## src/rtl/asm_loop_ctrl_pkg.sv

```systemverilog
// Shared types and constants for the looping ASM controller.
package asm_loop_ctrl_pkg;

  localparam int unsigned ST_W      = 3;
  localparam int unsigned CNT_W_DEF = 4;

  typedef enum logic [ST_W-1:0] {
    S_IDLE  = 3'd0,
    S_LOAD  = 3'd1,
    S_DISP  = 3'd2,
    S_FAST  = 3'd3,
    S_RUN   = 3'd4,
    S_EXT   = 3'd5,
    S_DRAIN = 3'd6,
    S_DONE  = 3'd7
  } state_t;

endpackage

```

## src/rtl/onehot_dec.sv

```systemverilog
// Binary-to-one-hot decoder; purely combinational.
module onehot_dec #(
  parameter int unsigned W_IN = 3
) (
  input  logic [W_IN-1:0]      bin,
  output logic [(2**W_IN)-1:0] onehot
);

  always_comb begin
    onehot      = '0;
    onehot[bin] = 1'b1;
  end

endmodule

```

## src/rtl/asm_loop_ctrl.sv

```systemverilog
// Looping ASM controller: start/done handshake, latched branch modes and a
// saturating down-counter that sets the RUN length.
module asm_loop_ctrl #(
  parameter int unsigned CNT_W = asm_loop_ctrl_pkg::CNT_W_DEF,
  parameter int unsigned ST_W  = asm_loop_ctrl_pkg::ST_W
) (
  input  logic                   clk,
  input  logic                   rst_b,
  input  logic                   start,
  input  logic                   abort,
  input  logic                   mode_f,
  input  logic                   mode_e,
  input  logic [CNT_W-1:0]       len,
  input  logic                   hold,
  output logic [ST_W-1:0]        state,
  output logic [(2**ST_W)-1:0]   dec_out,
  output logic [CNT_W-1:0]       cnt,
  output logic                   busy,
  output logic                   done
);

  import asm_loop_ctrl_pkg::*;

  state_t           state_q, state_d;
  logic [CNT_W-1:0] cnt_q, cnt_d;
  logic             f_q, f_d;
  logic             e_q, e_d;

  // State, counter and latched modes
  always_ff @(posedge clk or negedge rst_b) begin
    if (!rst_b) begin
      state_q <= S_IDLE;
      cnt_q   <= '0;
      f_q     <= 1'b0;
      e_q     <= 1'b0;
    end else begin
      state_q <= state_d;
      cnt_q   <= cnt_d;
      f_q     <= f_d;
      e_q     <= e_d;
    end
  end

  // Next-state and datapath control; abort overrides everything but keeps data
  always_comb begin
    state_d = state_q;
    cnt_d   = cnt_q;
    f_d     = f_q;
    e_d     = e_q;
    if (abort) begin
      state_d = S_IDLE;
    end else begin
      unique case (state_q)
        S_IDLE: if (start) state_d = S_LOAD;
        S_LOAD: begin
          cnt_d   = len;
          f_d     = mode_f;
          e_d     = mode_e;
          state_d = S_DISP;
        end
        S_DISP: state_d = f_q ? S_FAST : S_RUN;
        S_FAST: state_d = S_DONE;
        S_RUN: begin
          if (!hold) begin
            if (cnt_q != '0) cnt_d = cnt_q - CNT_W'(1);
            else             state_d = e_q ? S_EXT : S_DRAIN;
          end
        end
        S_EXT:   state_d = S_DONE;
        S_DRAIN: state_d = S_DONE;
        S_DONE:  state_d = start ? S_LOAD : S_IDLE;
        default: state_d = S_IDLE;
      endcase
    end
  end

  assign state = state_q;
  assign cnt   = cnt_q;
  assign busy  = (state_q != S_IDLE);
  assign done  = (state_q == S_DONE);

  onehot_dec #(.W_IN(ST_W)) u_dec (
    .bin    (state_q),
    .onehot (dec_out)
  );

endmodule

```

## config.mk

```make
export PLATFORM = ihp-sg13g2
export DESIGN_NAME = asm_loop_ctrl
export DESIGN_NICKNAME = d
export VERILOG_FILES = /design/src/rtl/asm_loop_ctrl_pkg.sv /design/src/rtl/onehot_dec.sv /design/src/rtl/asm_loop_ctrl.sv
export SDC_FILE = /design/constraint.sdc
export NUM_CORES = 1
export LEC_CHECK = 0
export BUFFER_PORTS_ARGS = -buffer_cell sg13g2_buf_1
export CAP_MARGIN = 20
export CORE_MARGIN = 24
export CORE_UTILIZATION = 29
export CTS_CLUSTER_SIZE = 6
export DETAILED_ROUTE_END_ITERATION = 8
export HOLD_SLACK_MARGIN = 0.15
export PLACE_DENSITY = 0.56
export SLEW_MARGIN = 15
export SYNTH_ARGS = -nofsm -noshare
export SYNTH_HDL_FRONTEND = slang
export SYNTH_HIERARCHICAL = 1
export SYNTH_SLANG_ARGS = --single-unit
```

## constraint.sdc

```tcl
create_clock -name clk -period 2.2 [get_ports clk]
set_input_delay 0.11 -clock clk [delete_from_list [all_inputs] [get_ports clk]]
set_output_delay 0.11 -clock clk [all_outputs]
set_load 0.02 [all_outputs]
```

## ihp-sg13g2_excerpts/config.mk

```make
# From ihp-sg13g2/config.mk (excerpt)
# The design's config.mk overrides what is set with ?=.
export DONT_USE_CELLS += \
sg13g2_lgcp_1 \
sg13g2_sighold \
sg13g2_slgcp_1 \
sg13g2_dfrbp_2
export CORE_MARGIN ?= 17.5
export PLACE_DENSITY ?= 0.65
export MIN_ROUTING_LAYER    ?= Metal2
export MAX_ROUTING_LAYER    ?= Metal5
```

## ihp-sg13g2_excerpts/tech.lef

```lef
# From ihp-sg13g2/lef/sg13g2_tech.lef (excerpt)
LAYER Metal1
  TYPE ROUTING ;
  DIRECTION HORIZONTAL ;
  PITCH 0.42 ;
  WIDTH 0.16 ;
END Metal1
LAYER Metal2
  TYPE ROUTING ;
  DIRECTION VERTICAL ;
  PITCH 0.48 ;
  WIDTH 0.20 ;
END Metal2
LAYER Metal3
  TYPE ROUTING ;
  DIRECTION HORIZONTAL ;
  PITCH 0.42 ;
  WIDTH 0.20 ;
END Metal3
LAYER Metal4
  TYPE ROUTING ;
  DIRECTION VERTICAL ;
  PITCH 0.48 ;
  WIDTH 0.20 ;
END Metal4
LAYER Metal5
  TYPE ROUTING ;
  DIRECTION HORIZONTAL ;
  PITCH 0.42 ;
  WIDTH 0.20 ;
END Metal5
# From ihp-sg13g2/lef/sg13g2_stdcell.lef (excerpt)
SITE CoreSite
  CLASS CORE ;
  SIZE 0.48 BY 3.78 ;
END CoreSite
```

## ihp-sg13g2_excerpts/setRC.tcl

```tcl
# From ihp-sg13g2/setRC.tcl (excerpt)
# kohm/um and pF/um, for estimates until the routed wires are extracted.
set_layer_rc -layer Metal2 -resistance 2.53519E-03 -capacitance 1.69121E-04
set_layer_rc -layer Metal3 -resistance 1.54329E-03 -capacitance 1.82832E-04
set_layer_rc -layer Metal4 -resistance 6.31424E-04 -capacitance 1.66454E-04
set_layer_rc -layer Metal5 -resistance 6.84051E-04 -capacitance 8.57431E-05
set_wire_rc -signal -resistance 2.07259E-03 -capacitance 1.73072E-04
set_wire_rc -clock -resistance 2.48603E-03 -capacitance 1.44812E-04
```

## ihp-sg13g2_excerpts/cells.lib

```liberty
/* Parts of the Liberty data used for synthesis and timing (excerpt, values as in the source).
   Cells: for some kinds of gate, the type with the most total area after synthesis. Some cells of
   the worst setup path after synthesis are included. Delay tables are given for some arcs of that
   path. Further tables are examples, with their first few index points only. Other cells,
   attributes and tables are omitted. */
/* ihp-sg13g2/lib/sg13g2_stdcell_typ_1p20V_25C.lib */
library (sg13g2_stdcell_typ_1p20V_25C) {
  delay_model : table_lookup;
  capacitive_load_unit (1,pf);
  leakage_power_unit : "1pW";
  time_unit : "1ns";
  voltage_unit : "1V";
  input_threshold_pct_fall : 50;
  input_threshold_pct_rise : 50;
  nom_temperature : 25;
  nom_voltage : 1.2;
  output_threshold_pct_fall : 50;
  output_threshold_pct_rise : 50;
  slew_lower_threshold_pct_fall : 20;
  slew_lower_threshold_pct_rise : 20;
  slew_upper_threshold_pct_fall : 80;
  slew_upper_threshold_pct_rise : 80;
  operating_conditions (sg13g2_stdcell_typ_1p20V_25C) {
    process : 1;
    temperature : 25;
    voltage : 1.2;
  }
  lu_table_template (TIMING_DELAY_7x7ds1) {
    variable_1 : input_net_transition;
    variable_2 : total_output_net_capacitance;
  }
  power_lut_template (passive_POWER_7x1ds1) {
    variable_1 : input_transition_time;
  }
  cell (sg13g2_a21oi_1) {
    area : 9.072;
    cell_leakage_power : 114.477;
    pin (Y) {
      direction : "output";
      function : "!((A1*A2)+B1)";
    }
    pin (A1) {
      direction : "input";
      capacitance : 0.00301392;
    }
    pin (A2) {
      direction : "input";
      capacitance : 0.00304949;
    }
    pin (B1) {
      direction : "input";
      capacitance : 0.00287829;
    }
  }
  cell (sg13g2_a21oi_2) {
    area : 14.5152;
    pin (Y) {
      direction : "output";
      function : "!((A1*A2)+B1)";
      timing () {
        related_pin : "A1";
        timing_sense : negative_unate;
        timing_type : combinational;
        cell_fall (TIMING_DELAY_7x7ds1) {
          index_1 ("0.0186, 0.0966, 0.174, 0.3294, 0.6408, 1.263, 2.5074");
          index_2 ("0.001, 0.0468, 0.078, 0.1296, 0.216, 0.36, 0.6");
          values ( \
            "0.0360945, 0.133629, 0.197825, 0.303535, 0.480483, 0.774502, 1.26474", \
            "0.0637239, 0.17566, 0.240317, 0.346135, 0.522742, 0.817585, 1.30751", \
            "0.0806653, 0.212489, 0.280869, 0.38807, 0.564745, 0.85905, 1.34941", \
            "0.103948, 0.270867, 0.350547, 0.467041, 0.647822, 0.942339, 1.43191", \
            "0.136403, 0.357858, 0.45845, 0.598073, 0.801582, 1.10925, 1.60085", \
            "0.179835, 0.48178, 0.614215, 0.795996, 1.04603, 1.40259, 1.93011", \
            "0.237309, 0.647697, 0.831107, 1.07427, 1.40553, 1.85557, 2.48591" \
          );
        }
      }
    }
    pin (A1) {
      direction : "input";
      capacitance : 0.00581304;
    }
    pin (A2) {
      direction : "input";
      capacitance : 0.00608028;
    }
    pin (B1) {
      direction : "input";
      capacitance : 0.00564011;
    }
  }
  cell (sg13g2_buf_8) {
    area : 23.5872;
    pin (X) {
      direction : "output";
      function : "A";
      timing () {
        related_pin : "A";
        timing_sense : positive_unate;
        timing_type : combinational;
        cell_rise (TIMING_DELAY_7x7ds1) {
          index_1 ("0.0186, 0.0966, 0.174, 0.3294, 0.6408, 1.263, 2.5074");
          index_2 ("0.001, 0.1872, 0.312, 0.5184, 0.864, 1.44, 2.4");
          values ( \
            "0.0558704, 0.128711, 0.172578, 0.244419, 0.365035, 0.565099, 0.898737", \
            "0.0936785, 0.167695, 0.211413, 0.283443, 0.403843, 0.604508, 0.938082", \
            "0.118276, 0.194256, 0.23788, 0.309986, 0.430223, 0.630608, 0.964049", \
            "0.153844, 0.234287, 0.277558, 0.348997, 0.468887, 0.668695, 1.00243", \
            "0.202884, 0.292883, 0.335451, 0.406911, 0.526009, 0.725633, 1.05896", \
            "0.269509, 0.377137, 0.419155, 0.489546, 0.608051, 0.806617, 1.13888", \
            "0.359444, 0.487487, 0.536873, 0.606497, 0.725066, 0.923544, 1.25452" \
          );
        }
      }
    }
    pin (A) {
      direction : "input";
      capacitance : 0.00856578;
    }
  }
  cell (sg13g2_dfrbpq_1) {
    area : 48.9888;
    cell_leakage_power : 510.516;
    pin (Q) {
      direction : "output";
      function : "IQ";
    }
    pin (CLK) {
      direction : "input";
      capacitance : 0.00276968;
      internal_power () {
        rise_power (passive_POWER_7x1ds1) {
          index_1 ("0.0186, 0.0966");
          values ( \
            "0.0110468, 0.0106605" \
          );
        }
      }
    }
    pin (D) {
      direction : "input";
      capacitance : 0.00141962;
    }
    pin (RESET_B) {
      direction : "input";
      capacitance : 0.00508666;
    }
    ff (IQ,IQN) {
      clear : "RESET_B'";
      clocked_on : "CLK";
      next_state : "D";
    }
  }
  cell (sg13g2_nand2b_1) {
    area : 9.072;
    cell_leakage_power : 128.618;
    pin (Y) {
      direction : "output";
      function : "!(!A_N*B)";
    }
    pin (A_N) {
      direction : "input";
      capacitance : 0.00224218;
    }
    pin (B) {
      direction : "input";
      capacitance : 0.00302537;
    }
  }
  cell (sg13g2_nor3_1) {
    area : 9.072;
    cell_leakage_power : 95.0841;
    pin (Y) {
      direction : "output";
      function : "!(A+B+C)";
    }
    pin (A) {
      direction : "input";
      capacitance : 0.00301098;
    }
    pin (B) {
      direction : "input";
      capacitance : 0.00302226;
    }
    pin (C) {
      direction : "input";
      capacitance : 0.00289876;
    }
  }
  cell (sg13g2_nor4_2) {
    area : 21.7728;
    pin (Y) {
      direction : "output";
      function : "!(A+B+C+D)";
      timing () {
        related_pin : "D";
        timing_sense : negative_unate;
        timing_type : combinational;
        cell_rise (TIMING_DELAY_7x7ds1) {
          index_1 ("0.0186, 0.0966, 0.174, 0.3294, 0.6408, 1.263, 2.5074");
          index_2 ("0.001, 0.0468, 0.078, 0.1296, 0.216, 0.36, 0.6");
          values ( \
            "0.0622659, 0.339914, 0.524625, 0.829638, 1.33947, 2.18925, 3.60652", \
            "0.0865372, 0.365531, 0.550956, 0.856861, 1.36738, 2.21835, 3.6346", \
            "0.10441, 0.392836, 0.578081, 0.88404, 1.39485, 2.24543, 3.66182", \
            "0.129409, 0.45039, 0.636735, 0.941819, 1.453, 2.30386, 3.72115", \
            "0.166101, 0.55329, 0.753328, 1.06395, 1.57442, 2.42375, 3.84058", \
            "0.220015, 0.705173, 0.942359, 1.28658, 1.81679, 2.66525, 4.07752", \
            "0.301002, 0.919793, 1.21571, 1.63282, 2.23821, 3.14494, 4.57077" \
          );
        }
      }
    }
    pin (A) {
      direction : "input";
      capacitance : 0.00575888;
    }
    pin (B) {
      direction : "input";
      capacitance : 0.00571716;
    }
    pin (C) {
      direction : "input";
      capacitance : 0.00567206;
    }
    pin (D) {
      direction : "input";
      capacitance : 0.00553397;
    }
  }
}
```

# Yosys cells after proc, flatten, opt, wreduce, memory -nomap -nowiden
# Cells that the tools add are included.
[op_classes]
n_addsub = 1
n_lt_le_gt_ge = 2
n_eq_ne = 12
mux = 13
n_bitwise = 1
n_reduce_logical = 9
[op_table]
columns = ["op", "count"]
rows = [
  ["3-bit one-hot mux with 6 select lines", 1],
  ["3-bit 2-to-1 mux", 5],
  ["3-bit equality test, second input constant", 4],
  ["3-bit != test, second input constant", 3],
  ["4-bit 2-to-1 mux", 2],
  ["4-bit one-hot mux with 2 select lines", 1],
  ["3-bit by 2-bit equality test with 1-bit output, second input constant", 2],
  ["3-bit by 4-bit < comparator with 1-bit output, second input constant", 1],
  ["2-bit != test, second input constant", 2],
  ["4-bit AND reduction", 1],
  ["4-bit nonzero test", 1],
  ["4-bit by 1-bit subtractor with 4-bit output, second input constant", 1],
  ["1-bit demux with 3-bit select", 1],
  ["3-bit by 1-bit equality test with 1-bit output, second input constant", 1],
  ["3-bit by 1-bit >= comparator with 1-bit output, second input constant", 1],
  ["3-bit zero test", 1],
  ["3-bit AND reduction", 1],
  ["3-bit nonzero test", 1],
  ["3-bit OR reduction", 1],
  ["1-bit 2-to-1 mux", 2],
  ["2-bit 2-to-1 mux", 1],
  ["2-bit AND reduction", 1],
  ["2-bit nonzero test", 1],
  ["1-bit logical AND", 1],
  ["1-bit NOT", 1],
]
[word_totals]
reg_bits = 9
in_bits = 11
output_inout_bits = 17
word_cells = 42

# Longest topological paths before layout
[depth]
ltp_word = 5
ltp_mapped = 6
mapped_depth_nobuf = 5

# By module
# The synthesis kept the hierarchy.
[modules_own_cells]
columns = ["mod", "instances", "cells_each", "area_each_um2", "seq_area_each_um2"]
rows = [
  ["asm_loop_ctrl", 1, 74, 1094.0, 440.9],
  ["onehot_dec", 1, 12, 101.6, 0.0],
]

# Least setup slack after synthesis
# No wires, ideal clock.
[synth_path]
path_kind = "register -> register"
startpoint = "reg state_q[2], in the netlist state[2]"
endpoint = "reg cnt_q[0], in the netlist cnt[0]"
setup_ns = 0.118
arrival_time_ns = 0.892
t_required_ns = 2.082
slack_ns = 1.190
path_stages_with_launch = 7
n_path_buf = 1
synth_period_minus_slack_ns = 1.010
path_cell_list = "dfrbpq_1 > buf_8 > nand2b_2 > nor4_2 > a21oi_2 > nor3_2 > a21o_1"
[synth_between]
elab_chain_len = 3
elab_cells_between_ends = 7
cone_classes = "eq/ne: 4; mux: 1; reduce/logical: 2"
[synth_rtl]
columns = ["element", "line_no", "source"]
rows = [
  ["start: declaration", "asm_loop_ctrl.sv:24", "state_t state_q, state_d;"],
  ["start signal: assignment", "asm_loop_ctrl.sv:37", "state_q <= state_d;"],
  ["3-bit equality test or 3-bit by 1-bit equality test with 1-bit output (tied branches)", "asm_loop_ctrl.sv:53", "unique case (state_q)"],
  ["2-bit != test (no source line) or 2-bit nonzero test (tied branches)", "-", ""],
  ["4-bit AND reduction (no source line)", "-", ""],
  ["end signal: assignment", "asm_loop_ctrl.sv:38", "cnt_q <= cnt_d;"],
  ["end: declaration", "asm_loop_ctrl.sv:25", "logic [CNT_W-1:0] cnt_q, cnt_d;"],
]
# Parallel ways exist; a longest one is shown, timed or not.
# A chain may end at the register's enable or synchronous reset.

# Final worst setup path
[layout_path]
startpoint = "reg state_q[2], in the netlist state[2]"
endpoint = "out dec_out[5]"
[layout_between]
elab_chain_len = 4
elab_cells_between_ends = 5
cone_classes = "order compare: 2; mux: 2; reduce/logical: 1"
[layout_rtl]
columns = ["element", "line_no", "source"]
rows = [
  ["3-bit by 4-bit < comparator with 1-bit output (implied by the code) or 3-bit by 1-bit >= comparator with 1-bit output (tied branches)", "onehot_dec.sv:11", "onehot[bin] = 1'b1;"],
  ["1-bit logical AND (implied by the code)", "onehot_dec.sv:11", ""],
  ["1-bit 2-to-1 mux (implied by the code)", "onehot_dec.sv:11", ""],
  ["1-bit demux with 3-bit select (*)", "onehot_dec.sv:11", ""],
  ["end: declaration", "asm_loop_ctrl.sv:16", "output logic [(2**ST_W)-1:0] dec_out,"],
]
# Every way passes the cells marked *; elsewhere a longest branch is shown, timed or not.

# Use of the excerpt's cells after synthesis
[synth_cell_usage]
columns = ["cell", "count", "total_area_um2"]
rows = [
  ["dfrbpq_1", 9, 440.9],
  ["nor3_1", 13, 117.9],
  ["a21oi_1", 9, 81.6],
  ["nand2b_1", 5, 45.4],
  ["buf_8", 1, 23.6],
  ["nor4_2", 1, 21.8],
  ["a21oi_2", 1, 14.5],
  ["types not in the excerpt (19)", 47, 449.9],
  ["total", 86, 1195.7],
]

# Slew, load and delay along the worst setup path after synthesis
# No wires, ideal clock.
[synth_path_start]
path_kind = "register -> register"
launch_clock_arrival_ns = 0.0000
[synth_arcs]
columns = ["cell", "pins", "edges", "in_slew_ns", "output_load_pF", "arc_delay_ns"]
rows = [
  ["dfrbpq_1", "CLK to Q", "rise to rise", 0.0000, 0.0464, 0.2764],
  ["buf_8", "A to X", "rise to rise", 0.1953, 0.0309, 0.1355],
  ["nand2b_2", "B to Y", "rise to fall", 0.0368, 0.0194, 0.0752],
  ["nor4_2", "D to Y", "fall to rise", 0.0728, 0.0116, 0.1438],
  ["a21oi_2", "A1 to Y", "rise to fall", 0.1619, 0.0090, 0.1006],
  ["nor3_2", "B to Y", "fall to rise", 0.0693, 0.0027, 0.0884],
  ["a21o_1", "B1 to X", "rise to rise", 0.0609, 0.0014, 0.0726],
]
[synth_capture]
arrival_time_ns = 0.8923
t_required_ns = 2.0822
slack_ns = 1.1899

==> results.toml <==
[logic_synthesis]
synth_fp_nets = 97
synth_area_um2 = 1200
yosysSeqAreaShare_pct = 36.9
ys_types = 26
syn_inst = 86
ys_ff_latch = 9
syn_area_per_cell_um2 = 13.9
ys_warn_count = 4

[floorplanning]
dieWidth_um = 112
num_rows = 16
ios = 28
die_area_um2 = 12600
start_util_pct = 31.0
taps = 0
die_h_um = 112
core-area_um2 = 3860

[grt]
metal4_usage_pct = 0
antenna_found_initial = 0
use_metal2_pct = 8.20
track_usage_pct = 3.20
grt_pass1_wl_um = 4500
grt_max_degree = 9
grt-ovfl-total = 0
busiest_layer = "Metal2"
grt_pass1_vias = 733
use_metal3_pct = 4.99

[worst_setup_path]
critPathLaunchType = "flop"
r2r-end = "state[0]"
crit_arrival_ns = 1.10
timing.rr.start = "state[1]"
critPathRequiredTime_ns = 2.09
setup.worst_path.class = "reg2out"
reg2regPathDepth = 7
critPathMaxFanout = 8
reg2reg_slack_ns = 1.12
crit_path_end_kind = "output pin"
crit_start = "state[2]"
endpoint = "dec_out[5]"

[timing]
min_period_ns = 1.21
worst_pin_slew_ns = 0.218
rsz0062_at_grt = "no"
fmax_mhz = 826
tns_ns = 0
hold_violations = 0
drv_fanout = 0
fin_skew_ns = 0.00144
setup_ws_ns = 0.990
setup_viol = 0
final.period_utilization_pct = 55.0
relSlewSlack_pct = 91.3
drv_slew = 0

[cells_and_area]
nets = 136
nFillCells = 255
fin_cells = 124
drive_above_1_share_pct = 7.26
final_common_cell = "buf_1"
layout_common_cells = "buf_1, nor3_1, a21oi_1, dfrbpq_1, inv_1"
area_delta_synth_final_pct = 24.0
antennaDiodeCount = 0

[clock_tree]
cts.sinks = 9
cts_htree_levels = 1
clockRootBuffer = "buf_2"
clk_pin_slew_ns = 0.06
numCtsBuffers = 3
hold_buffers = 3
tritoncts = "built"
clk_latency_ns = 0.16
clock_path_buffers = 2
cts_setup_buffers = 0
cts_resized = 0

[detailed_routing]
post_drt_wl_per_cell_um = 23.8
wl_um = 2950
drtAntennaViolNets = 0
firstDrtPassIters = 4
num_vias = 706
drt_iter0_drc = 73
viasPerCell = 5.69
drc = 0

[outcome]
status = "finished clean"

[place]
dp_worst_setup_slack_ns = 1.15
place_hpwl_um = 2450
gp_congestion = 0.538
place_inst = 117
io_buffers = 27

[power_and_ir_drop]
p_leak_uw = 0.154
cellPowerDensity_nw_per_um2 = 483
ir_worst_vdd_v = 0.00335

[job]
cap_violations = 0

[hold_path]
hold_path_class = "in2reg"
-- Yosys cell counts, drive strengths merged --
master  number  area (um2)
nand2        5        36.3
inv          7        38.1
dfrbpq       9         441
nor3        15         151
nor4         3        43.5
nor2         6        43.5
nor2b        4        39.9
and2         4        36.3
buf          3        41.7
o21ai        4        36.3
a22oi        1        10.8
and3         1        12.7
a221oi       1        14.5
or3          2        25.4
mux2         2        36.3
nand4        1        10.9
a21oi       10        96.2
nand3        1        9.07
nand2b       6        59.9
a21o         1        12.7
-- cell type report --
class                   instances  area (um2)  area share, %
clock inverters                 1        5.44          0.367
clock buffers                   3        27.2           1.84
flip-flops and latches          9         441           29.7
inverters                       7        38.1           2.57
repair buffers                 37         296           20.0
multi-input cells              67         675           45.5
-- critical path: stages (launching register included) --
cell and delay, ns:
dfrbpq_1 0.23, buf_1 0.17, buf_1 0.18, nor2b_2 0.14
and2_1 0.09, buf_1 0.12
-- sequential cells by signal (all words and copies together), names as in the netlist --
register  cells
cnt           4
e_q           1
f_q           1
state         3
-- worst min-delay path by stage --
stage | start | endpoint | slack, ns | cells after the start
floorplan | abort | state[0] | 0.17 | 1
global placement | mode_f | f_q | 0.30 | 2
detailed placement | mode_e | e_q | 0.30 | 2
CTS | abort | state[2] | 0.19 | 2
global route | abort | state[2] | 0.20 | 2
finish | abort | state[2] | 0.19 | 2
-- through the flow --
stage	area (um2)	power (uW)	hold WS, ns	utilization, %
after floorplan	1200	559	0.169	-
after global placement	1400	649	0.302	36.3
after detailed placement	1400	653	0.304	36.3
after CTS	1480	722	0.185	38.4
after global routing	1480	767	0.203	38.4
final	1480	716	0.189	38.4
-- layer usage --
layer	share of wire, %	vias to the layer above	wire (um)
Metal5	0	-	0
Metal4	0.95	0	28
Metal1	-	384	-
Metal3	45	12	1340
Metal2	54	310	1590
-- report_power, final --
group,total [uW],internal [uW],switching [uW]
Clock,68.1,28.6,39.4
Sequential,355,310,44.6
Combinational,293,113,180
-- cells by family after synthesis --
kind of cell | share of synthesized area (%)
AND/OR/NAND/NOR | 39.2
AO/OA/AOI/OAI | 14.3
buffers and inverters | 6.68
flip-flops | 36.9
multiplexers | 3.03
Note: power is estimated with default switching activity, not from simulation.
